<file path="src/rtl/mem_access_pkg.sv">
// Shared types for the memory-access stage.
// Access-size encodings and the bus FSM state enum.
package mem_access_pkg;

  localparam logic [1:0] SZ_BYTE = 2'b00;
  localparam logic [1:0] SZ_HALF = 2'b01;
  localparam logic [1:0] SZ_WORD = 2'b10;

  typedef enum logic [1:0] {
    ST_IDLE = 2'b00,
    ST_REQ  = 2'b01,
    ST_DONE = 2'b10
  } mau_state_e;

endpackage

</file>
<file path="src/rtl/mem_lane_align.sv">
// Byte-lane helper: store enables/replication, load extract/extend.
// In: size, addr lo bits, unsigned, wdata, rdata. Out: be, wrep, ldata, misal.
module mem_lane_align
  import mem_access_pkg::*;
(
  input  logic [1:0]  size,
  input  logic [1:0]  lo,
  input  logic        uns,
  input  logic [31:0] wdata,
  input  logic [31:0] rdata,
  output logic [3:0]  be,
  output logic [31:0] wrep,
  output logic [31:0] ldata,
  output logic        misal
);

  logic       is_byte;
  logic       is_half;
  logic [7:0]  blane;
  logic [15:0] hlane;

  assign is_byte = (size == SZ_BYTE);
  assign is_half = (size == SZ_HALF);

  always_comb begin
    blane = rdata[7:0];
    unique case (lo)
      2'd0: blane = rdata[7:0];
      2'd1: blane = rdata[15:8];
      2'd2: blane = rdata[23:16];
      2'd3: blane = rdata[31:24];
      default: blane = rdata[7:0];
    endcase
    hlane = lo[1] ? rdata[31:16] : rdata[15:0];
  end

  // Size 11 falls into the word arm.
  always_comb begin
    be    = 4'b1111;
    wrep  = wdata;
    ldata = rdata;
    misal = 1'b0;
    unique case (1'b1)
      is_byte: begin
        be    = 4'b0001 << lo;
        wrep  = {4{wdata[7:0]}};
        ldata = {{24{blane[7] & ~uns}}, blane};
      end
      is_half: begin
        be    = lo[1] ? 4'b1100 : 4'b0011;
        wrep  = {2{wdata[15:0]}};
        ldata = {{16{hlane[15] & ~uns}}, hlane};
        misal = lo[0];
      end
      default: begin
        misal = |lo;
      end
    endcase
  end

endmodule

</file>
<file path="src/rtl/mem_access_unit.sv">
// MEM stage: one load/store per instruction over a req/ack bus.
// In: EX/MEM access fields, wb_flush, bus ack/rdata. Out: bus req, mem_data, stall, addr errors.
module mem_access_unit
  import mem_access_pkg::*;
#(
  parameter int ADDR_W = 32,
  parameter int DATA_W = 32
) (
  input  logic              clock,
  input  logic              reset,
  input  logic              ex_mem_mem_read,
  input  logic              ex_mem_mem_write,
  input  logic [1:0]        ex_mem_size,
  input  logic              ex_mem_unsigned,
  input  logic [ADDR_W-1:0] ex_mem_addr,
  input  logic [DATA_W-1:0] ex_mem_wdata,
  input  logic              wb_flush,
  output logic              bus_req,
  output logic              bus_we,
  output logic [ADDR_W-1:0] bus_addr,
  output logic [3:0]        bus_be,
  output logic [DATA_W-1:0] bus_wdata,
  input  logic              bus_ack,
  input  logic [DATA_W-1:0] bus_rdata,
  output logic [DATA_W-1:0] mem_data,
  output logic              mem_stall,
  output logic              mem_adel,
  output logic              mem_ades,
  output logic [ADDR_W-1:0] mem_badvaddr
);

  mau_state_e        state_q, state_d;
  logic              kill_q, kill_d;
  logic              req_q, req_d;
  logic              we_q, we_d;
  logic [ADDR_W-1:0] addr_q, addr_d;
  logic [3:0]        be_q, be_d;
  logic [DATA_W-1:0] wdata_q, wdata_d;
  logic [1:0]        size_q, size_d;
  logic              uns_q, uns_d;
  logic [DATA_W-1:0] mdata_q, mdata_d;

  logic        is_idle;
  logic [1:0]  al_size;
  logic [1:0]  al_lo;
  logic        al_uns;
  logic [3:0]  al_be;
  logic [31:0] al_wrep;
  logic [31:0] al_ldata;
  logic        al_misal;
  logic        acc_valid;
  logic        killed;

  assign is_idle = (state_q == ST_IDLE);

  // IDLE decodes the incoming access; REQ extracts with latched fields.
  assign al_size = is_idle ? ex_mem_size : size_q;
  assign al_lo   = is_idle ? ex_mem_addr[1:0] : addr_q[1:0];
  assign al_uns  = is_idle ? ex_mem_unsigned : uns_q;

  mem_lane_align u_align (
    .size  (al_size),
    .lo    (al_lo),
    .uns   (al_uns),
    .wdata (ex_mem_wdata),
    .rdata (bus_rdata),
    .be    (al_be),
    .wrep  (al_wrep),
    .ldata (al_ldata),
    .misal (al_misal)
  );

  assign acc_valid = (ex_mem_mem_read | ex_mem_mem_write)
                   & ~al_misal & ~wb_flush;
  assign killed    = kill_q | wb_flush;

  assign mem_adel = is_idle & ex_mem_mem_read & al_misal & ~wb_flush;
  assign mem_ades = is_idle & ex_mem_mem_write & al_misal & ~wb_flush;
  assign mem_badvaddr = (mem_adel | mem_ades) ? ex_mem_addr : '0;

  assign mem_stall = (is_idle & acc_valid) | (state_q == ST_REQ);

  always_comb begin
    state_d = state_q;
    kill_d  = kill_q;
    req_d   = req_q;
    we_d    = we_q;
    addr_d  = addr_q;
    be_d    = be_q;
    wdata_d = wdata_q;
    size_d  = size_q;
    uns_d   = uns_q;
    mdata_d = mdata_q;
    unique case (state_q)
      ST_IDLE: begin
        if (acc_valid) begin
          state_d = ST_REQ;
          kill_d  = 1'b0;
          req_d   = 1'b1;
          we_d    = ex_mem_mem_write;
          addr_d  = ex_mem_addr;
          be_d    = al_be;
          wdata_d = ex_mem_mem_write ? al_wrep : '0;
          size_d  = ex_mem_size;
          uns_d   = ex_mem_unsigned;
        end
      end
      ST_REQ: begin
        // The bus cycle cannot be aborted; a flush only marks it killed.
        kill_d = killed;
        if (bus_ack) begin
          req_d  = 1'b0;
          kill_d = 1'b0;
          if (~we_q & ~killed) begin
            mdata_d = al_ldata;
          end
          state_d = killed ? ST_IDLE : ST_DONE;
        end
      end
      // One dead cycle so the still-held EX/MEM access is not reissued.
      ST_DONE: state_d = ST_IDLE;
      default: state_d = ST_IDLE;
    endcase
  end

  always_ff @(posedge clock) begin
    if (reset) begin
      state_q <= ST_IDLE;
      kill_q  <= 1'b0;
      req_q   <= 1'b0;
      we_q    <= 1'b0;
      addr_q  <= '0;
      be_q    <= '0;
      wdata_q <= '0;
      size_q  <= '0;
      uns_q   <= 1'b0;
      mdata_q <= '0;
    end else begin
      state_q <= state_d;
      kill_q  <= kill_d;
      req_q   <= req_d;
      we_q    <= we_d;
      addr_q  <= addr_d;
      be_q    <= be_d;
      wdata_q <= wdata_d;
      size_q  <= size_d;
      uns_q   <= uns_d;
      mdata_q <= mdata_d;
    end
  end

  assign bus_req   = req_q;
  assign bus_we    = we_q;
  assign bus_addr  = {addr_q[ADDR_W-1:2], 2'b00};
  assign bus_be    = be_q;
  assign bus_wdata = wdata_q;
  assign mem_data  = mdata_q;

endmodule
</file>
<file path="config.mk">
export PLATFORM = asap7
export DESIGN_NAME = mem_access_unit
export DESIGN_NICKNAME = d
export VERILOG_FILES = /design/src/rtl/mem_access_pkg.sv /design/src/rtl/mem_lane_align.sv /design/src/rtl/mem_access_unit.sv
export SDC_FILE = /design/constraint.sdc
export NUM_CORES = 1
export LEC_CHECK = 0
export BUFFER_PORTS_ARGS = -buffer_cell BUFx2_ASAP7_75t_R
export CORE_MARGIN = 1.5
export CORE_UTILIZATION = 41
export CORNER = BC
export CTS_CLUSTER_DIAMETER = 20
export DETAILED_ROUTE_END_ITERATION = 7
export PLACE_DENSITY = 0.69
export SLEW_MARGIN = 10
export SYNTH_ARGS = -nofsm -noshare
export SYNTH_HDL_FRONTEND = slang
export SYNTH_SLANG_ARGS = --single-unit
</file>
<file path="constraint.sdc">
# times in ps, capacitances in fF
create_clock -name clock -period 389 [get_ports clock]
set_clock_uncertainty 5 [all_clocks]
set_input_delay 77.8 -clock clock [delete_from_list [all_inputs] [get_ports clock]]
set_output_delay 77.8 -clock clock [all_outputs]
set_load 5 [all_outputs]
</file>
# --- After elaboration in Yosys (flattened, before gate mapping) ---
# Cells that the tools add are included.
op_classes:
  n_eq_ne: 7
  shifts: 1
  n_mux: 22
  bitwise: 21
  n_reduce_logical: 10
ops:
  columns: ["op", "n"]
  rows:
  - ["32-bit case mux with 2 select lines", 2]
  - ["32-bit two-way mux", 2]
  - ["8-bit case mux with 4 select lines", 1]
  - ["16-bit two-way mux", 1]
  - ["1-bit bitwise AND", 12]
  - ["2-bit two-way mux", 5]
  - ["4-bit case mux with 2 select lines", 1]
  - ["2-bit by 1-bit equality test with 1-bit output, second input constant", 3]
  - ["2-bit zero test", 3]
  - ["1-bit case mux with 2 select lines", 3]
  - ["2-bit AND reduction", 3]
  - ["3-bit AND reduction", 2]
  - ["1-bit two-way mux", 5]
  - ["1-bit NOT", 5]
  - ["2-bit equality test, second input constant", 2]
  - ["4-bit two-way mux", 1]
  - ["1-bit bitwise OR", 4]
  - ["2-bit case mux with 2 select lines", 1]
  - ["1-bit by 2-bit << shifter with 4-bit output, first input constant", 1]
  - ["2-bit by 1-bit != test with 1-bit output, second input constant", 1]
  - ["2-bit != test, second input constant", 1]
  - ["2-bit nonzero test", 1]
  - ["2-bit OR reduction", 1]
word_totals:
  reg_bits: 108

# --- Depth between registers and ports, before layout ---
# Gate-level depths: netlist of run 1.
depth:
  ltp_word: 9
  ltp_mapped: 9
  mapped_depth_nobuf: 6

# --- By module ---
# Synthesis of run 1 repeated with hierarchy kept, for this count alone.
hier_totals:
  hier_cells: 819
  hier_area_um2: 95.936
modules_own_cells:
  columns: ["mod", "instances", "cells_per_inst", "area_each_um2", "seq_area_each_um2"]
  rows:
  - ["mem_access_unit", 1, 610, 76.370, 31.493]
  - ["mem_lane_align", 1, 209, 19.566, 0.000]

# --- Worst setup path after synthesis of run 1 ---
# Ideal clock, no wire load.
synth_path:
  kind: "input-to-output"
  from: "input ex_mem_size[0]"
  to: "output mem_stall"
  arrival_time_ps: 230.4
  required_time_ps: 306.2
  setup_slack_ps: 75.8
  path_stages: 7
  path_cell_list: "OR3x1 BUFx3 AND4x2 OR3x2 BUFx2 BUFx2 NAND2x1"
synth_via:
  elab_chain_len: 8
  elab_cells_between_ends: 9
  cone_classes: "eq/ne: 1; mux: 2; bitwise: 5; reduce/logical: 1"
synth_rtl:
  columns: ["item", "line_no", "rtl"]
  rows:
  - ["from (decl)", "mem_access_unit.sv:13", "input logic [1:0] ex_mem_size,"]
  - ["2-bit two-way mux *", "mem_access_unit.sv:57", "assign al_size = is_idle ? ex_mem_size : size_q;"]
  - ["2-bit by 1-bit equality test with 1-bit output or 2-bit zero test (tied branches)", "mem_lane_align.sv:23, mem_lane_align.sv:22", null]
  - ["1-bit case mux with 2 select lines *", "mem_lane_align.sv:43", "unique case (1'b1)"]
  - ["1-bit NOT *", "mem_access_unit.sv:74", "& ~al_misal & ~wb_flush;"]
  - ["1-bit bitwise AND * (2 in a row)", "mem_access_unit.sv:74", null]
  - ["1-bit bitwise AND *", "mem_access_unit.sv:81", "assign mem_stall = (is_idle & acc_valid) | (state_q == ST_REQ);"]
  - ["1-bit bitwise OR *", "mem_access_unit.sv:81", null]
  - ["to (decl)", "mem_access_unit.sv:26", "output logic mem_stall,"]
# Every way passes the cells marked *; elsewhere a longest branch is shown, timed or not.

# --- Worst setup path after layout of run 1 ---
layout_path:
  from: "register state_q[1]"
  to: "output mem_badvaddr[3]"
layout_via:
  elab_chain_len: 8
  elab_cells_between_ends: 15
  cone_classes: "eq/ne: 1; mux: 4; bitwise: 7; reduce/logical: 3"
layout_rtl:
  columns: ["item", "line_no", "rtl"]
  rows:
  - ["from (decl)", "mem_access_unit.sv:32", "mau_state_e state_q, state_d;"]
  - ["from (signal assigned)", "mem_access_unit.sv:139", "state_q <= state_d;"]
  - ["2-bit zero test *", "mem_access_unit.sv:54", "assign is_idle = (state_q == ST_IDLE);"]
  - ["2-bit two-way mux, on equally long branches", "mem_access_unit.sv:57, mem_access_unit.sv:58", null]
  - ["2-bit by 1-bit equality test with 1-bit output (tied with other cells)", "mem_lane_align.sv:23", "assign is_half = (size == SZ_HALF);"]
  - ["1-bit case mux with 2 select lines", "mem_lane_align.sv:43", null]
  - ["1-bit bitwise AND, on equally long branches (2 in a row)", "mem_access_unit.sv:77, mem_access_unit.sv:78", null]
  - ["1-bit bitwise OR *", "mem_access_unit.sv:79", "assign mem_badvaddr = (mem_adel | mem_ades) ? ex_mem_addr : '0;"]
  - ["32-bit two-way mux *", "mem_access_unit.sv:79", null]
  - ["to (decl)", "mem_access_unit.sv:29", "output logic [ADDR_W-1:0] mem_badvaddr"]
# Marked as above.

==> out/metrics.yaml, run 1 <==
status: "complete, no violations"
grt_setup_unrepaired: "no"
min_delay_worst_endpoint: "bus_req$_SDFFE_PP0P_"
ys_ff_latch: 108
numPortBuffers: 239
hold_ws_ps: 37.3
cts_tree: "built"
vias_per_cell: 7.22
setup_tns_ps: 0
relSlewSlack_pct: 64.8
wirelength_um: 2530
grt_pass1_wl_um: 3800
async_flop_share_pct: 0
num_vias: 7628
ant_nets: 0
p_total_uw: 1200
die_x_um: 17.7
min-delay-start: "bus_req$_SDFFE_PP0P_"
hold_class: "flip-flop to flip-flop"
worstSkewPairLatency_ps: 49
drv_slew: 0
worst_pin_slew_ps: 113
syn-instance-count: 764
dieArea_um2: 314
syn_to_final_growth_pct: 19.9
max_clock_freq_mhz: 2680
cp_num_buf_inv: 1
reg2reg_from: "state_q[1]$_SDFFE_PP0P_"
dp_hpwl_um: 1890
cts_made_buffers: 9
max_cap_viol_count: 0
synth_compound_area_share_pct: 29.0
netlist_top_cells_count: "110 x INVx1, 108 x DFFHQNx1, 90 x OA211x2, 82 x BUFx2, 81 x AO21x1"
hold_depth: 1
synth_area_um2: 88.8
placed_cell_area_um2: 104
cp_slowest_cell: "DFFHQNx2"
cp_cell_sequence: "NAND2x2 -> OR2x2 -> AND4x2 -> OA211x2 -> OA21x2 -> AND2x2 -> BUFx2"
synth_comb_area_leader: "compound AO/OA/AOI/OAI gates"
clk_pin_slew_ps: 23
synth_xor_area_share_pct: 0
drive_gt1_share_pct: 49.9
fin_crit_ps: 373
ys.flop_type: "DFFHQNx1"
grt_pass1_vias: 6907
cp_max_fo: 16
synthDominantCellAreaShare_pct: 35.5
yosys.area_share.simple_pct: 22.1
ys_types: 31
grt_max_degree: 59
n_fill_cell: 1197
crit_type: "flip-flop to primary output"
drc: 0
reg2reg_depth: 7
nets: 1049
seq_area_frac_synth_pct: 35.5
post-route-cell-area_um2: 106
power.density_nw_per_um2: 11300
io_pins: 242
dr.pass1.iters: 4
min_period_over_period_pct: 95.9
synth.most_common_cell: "INVx1"
cts.sinks: 108
cts-root-buf: "BUFx4"
avgSynthCellArea_um2: 0.116
yosysWarnings: 1
setup_violations: 0
first_iter_violations: 288
cp.arrival_ps: 290
diodes: 0
worst_r2r_endpoint: "bus_be[3]$_SDFFE_PP0P_"
grt_remaining_overflow: 0
ir_drop_v: 0.00339
wl_per_cell_um: 2.39
worst-r2r-setup-slack_ps: 94
gp_congestion: 0.578
start_kind: "flip-flop"
clk_path_buf_depth: 2
finalHoldViolations: 0
required_ps: 306
grt_use_total_pct: 9.43
rows: 54
start_util_pct: 41.5
crit_family: "simple AND/OR/NAND/NOR gates"
leakage_uw: 0.0712
coreArea_um2: 214
cts_htree_levels: 3
synth_top_cell_by_area: "DFFHQNx1"
die_y_um: 17.7
yosys-top-cells-area: "DFFHQNx1 35%, OA211x2 12%, AO21x1 8.0%"
cp_slowest_stage_delay_ps: 56
cp-end-kind: "primary output"
utilization_pct: 49.7
synthAdderAreaFrac_pct: 0
## through the flow
step / setup slack (ps) / std cells
global placement: 32.5 / 1036
CTS: 4.33 / 1053
detailed placement: 28.6 / 1036
floorplan: 75.8 / 765
global route: 5.56 / 1057
finish: 15.9 / 1057
## kinds of logic (layout without fill, tap and decap cells)
kind of cell / after synthesis / count (layout)
compound gates: 233 / 234
simple gates: 220 / 220
buf+inv: 202 / 385
flops: 108 / 108
other cells: 1 / 2
## worst max-delay path by stage
stage	start	to	slack, ps	cells after the start
floorplan	ex_mem_size[0]	mem_stall	76	7
global placement	ex_mem_addr[1]	mem_badvaddr[13]	33	8
detailed placement	ex_mem_addr[1]	mem_badvaddr[31]	29	8
CTS	state_q[1]$_SDFFE_PP0P_	mem_badvaddr[3]	4	7
global route	state_q[1]$_SDFFE_PP0P_	mem_badvaddr[3]	6	7
finish	state_q[1]$_SDFFE_PP0P_	mem_badvaddr[3]	16	7
## cell usage in the layout (no fill, tap or decap), types with 3 or more instances in the layout
cell type and instances:
OR2x2 35, OA211x2 90, AND3x1 66, DFFHQNx1 107, BUFx3 19, NAND2x1 16
OA21x2 11, BUFx2 242, AND2x2 52, AOI21x1 19, AO21x1 81, AND4x1 3
NOR2x1 14, AO22x1 3, OR3x1 26, BUFx4 9, AO221x1 22, INVx1 109
AO32x1 3
## worst register-to-register path: cells and delay by family, from the launching register on
kind,cells,stage delay [ps]
simple gates,4,129
flops,1,56
buf+inv,1,48
compound gates,2,46
## report_power, final
group / total [µW] / internal [µW] / switching [µW] / leakage (µW)
clock: 278 / 136 / 142 / 0.00181
combinational: 427 / 184 / 243 / 0.0517
sequential: 495 / 479 / 16.3 / 0.0177
total: 1200 / 799 / 401 / 0.0712
## state kept, by name, indices dropped and copies added, names as in the netlist
name	cells
size_q	2
mem_data	32
uns_q	1
bus_we	1
addr_q	32
bus_wdata	32
bus_req	1
bus_be	4
kill_q	1
state_q	2
## routing by layer
| metal | wire, µm | GRT usage, % |
|---|---|---|
| M2 | 964 | 21.3 |
| M3 | 1090 | 16.9 |
| M4 | 309 | 4.01 |
| M5 | 170 | 4.35 |
| M6 | 0 | 0 |
| M7 | 0 | 0 |
## cell type report
class | instances | area, µm² | share of cell area [%]
Clock buffer | 15 | 2.04 | 1.92
Tie cell | 2 | 0.0875 | 0.0822
Timing Repair Buffer | 259 | 19.2 | 18.1
Tap cell | 108 | 3.15 | 2.96
Multi-Input combinational cell | 454 | 45.5 | 42.7
Clock inverter | 1 | 0.102 | 0.0959
Sequential cell | 108 | 31.5 | 29.6
Inverter | 110 | 4.83 | 4.53
## what timing repair did
item / CTS / global route
gates resized for setup: 0 / 2
pin swaps: 0 / 1
endpoints found under the setup margin: 32 / 32
gates cloned: 1 / 0
hold buffers: 0 / 0
setup buffers: 0 / 4
No activity file was read; power rests on OpenSTA's default activity.
==> run 2, diff against run 1 <==
- clock period: 389 -> 370 ps (I/O delays scaled with it)
==> run 2 against run 1 <==
Against the previous run:
- clock power decreased by 22%
- largest cell class unchanged
- non-clock buffer count fell by 3
- combinational power is 4.9% higher
- largest power group unchanged
- die area stayed put
- cell count shrank 0.38%
==> out/metrics.yaml, run 2 (synthesized netlist as in run 1, its figures left out) <==
cts_made_buffers: 9
fin_crit_ps: 360
hold_buffers: 0
worst-r2r-setup-slack_ps: 100
die_y_um: 17.7
start_kind: "flip-flop"
final_cell_mix: "241 x BUFx2, 109 x INVx1, 107 x DFFHQNx1, 90 x OA211x2, 81 x AO21x1"
wirelength_um: 2560
grt_use_total_pct: 9.48
cp_slowest_cell: "DFFHQNx1"
p_total_uw: 1190
syn_to_final_growth_pct: 18.8
ant_nets: 0
cts_htree_levels: 3
cp_cell_sequence: "AND2x4 -> OR3x1 -> AND4x2 -> OA211x2 -> OA21x2 -> AND2x2 -> BUFx2"
clk_path_buf_depth: 2
num_vias: 7642
cts-root-buf: "BUFx4"
drive_gt1_share_pct: 49.5
cp_slowest_stage_delay_ps: 58
grt_remaining_overflow: 0
crit_type: "flip-flop to primary output"
max_clock_freq_mhz: 2780
cp_num_buf_inv: 1
hold_class: "flip-flop to flip-flop"
worst_pin_slew_ps: 107
numPortBuffers: 239
start_util_pct: 41.5
drc: 0
vias_per_cell: 7.26
cp-end-kind: "primary output"
relSlewSlack_pct: 66.5
power.density_nw_per_um2: 11300
coreArea_um2: 214
grt_max_degree: 76
leakage_uw: 0.0701
clk_pin_slew_ps: 23
grt_pass1_vias: 6871
gp_congestion: 0.573
dieArea_um2: 314
nets: 1047
diodes: 0
rows: 54
crit_family: "simple AND/OR/NAND/NOR gates"
cp_max_fo: 16
setup_violations: 0
grt_pass1_wl_um: 3840
ir_drop_v: 0.00272
cp.arrival_ps: 281
placed_cells: 1036
cts.sinks: 108
dp_hpwl_um: 1890
io_pins: 242
max_cap_viol_count: 0
min_period_over_period_pct: 97.3
grt_setup_unrepaired: "yes"
status: "complete, no violations"
first_iter_violations: 292
dr.pass1.iters: 4
post-route-cell-area_um2: 105
required_ps: 291
drv_slew: 0
placed_cell_area_um2: 104
utilization_pct: 49.3
hold_ws_ps: 37.8
final_common_cell: "BUFx2"
worstSkewPairLatency_ps: 50
die_x_um: 17.7
finalHoldViolations: 0
wl_per_cell_um: 2.43
cts_tree: "built"
n_fill_cell: 1221
finalNonFillerCells: 1053
[run 2: worst paths after layout]
path / startpoint / end / depth (start not counted)
min reg2reg: bus_req$_SDFFE_PP0P_ / bus_req$_SDFFE_PP0P_ / 1
max reg2reg: state_q[1]$_SDFFE_PP0P_ / addr_q[9]$_SDFFE_PP0P_ / 7
max: state_q[0]$_SDFFE_PP0P_ / mem_badvaddr[29] / 7
min: bus_req$_SDFFE_PP0P_ / bus_req$_SDFFE_PP0P_ / 1
[run 2: layout make-up]
type                    instances  area [µm²]  share of cell area (%)
repair buffers                256        19.0                    18.0
flip-flops and latches        108        31.5                    29.9
multi-input cells             455        45.5                    43.2
clock inverters                 2       0.146                   0.138
tie cells                       2      0.0875                  0.0829
well taps                     108        3.15                    2.99
inverters                     110        4.83                    4.58
clock buffers                  12        1.18                    1.12
[run 2: where the power goes]
part | leakage (µW) | total (µW) | internal, µW | switching, µW
clock | 0.000957 | 218 | 75.0 | 143
sequential | 0.0177 | 521 | 503 | 17.8
combinational | 0.0515 | 448 | 193 | 255
[run 2: layer usage]
layer  up-vias  global-route usage (%)  wire (µm)
M7           -                       0          0
M6           0                       0          0
M5           2                    4.06        164
M4         150                    4.20        312
M3         600                    16.8       1100
M2        3957                    21.7        974
M1        2933                       -          -
[run 2: metrics by stage]
stage	TNS (ps)	setup WS [ps]
final	0	10.0
after CTS	0	4.35
after global placement	0	31.0
after floorplan	0	63.8
after detailed placement	0	28.3
after global routing	-1.30	-0.496
[run 2: repair_timing]
item                                    in CTS  in global routing
endpoints found under the setup margin      32                 32
setup buffers                                1                  0
cloned                                       1                  1
resized for setup                            0                  1
pin swaps                                    1                  2
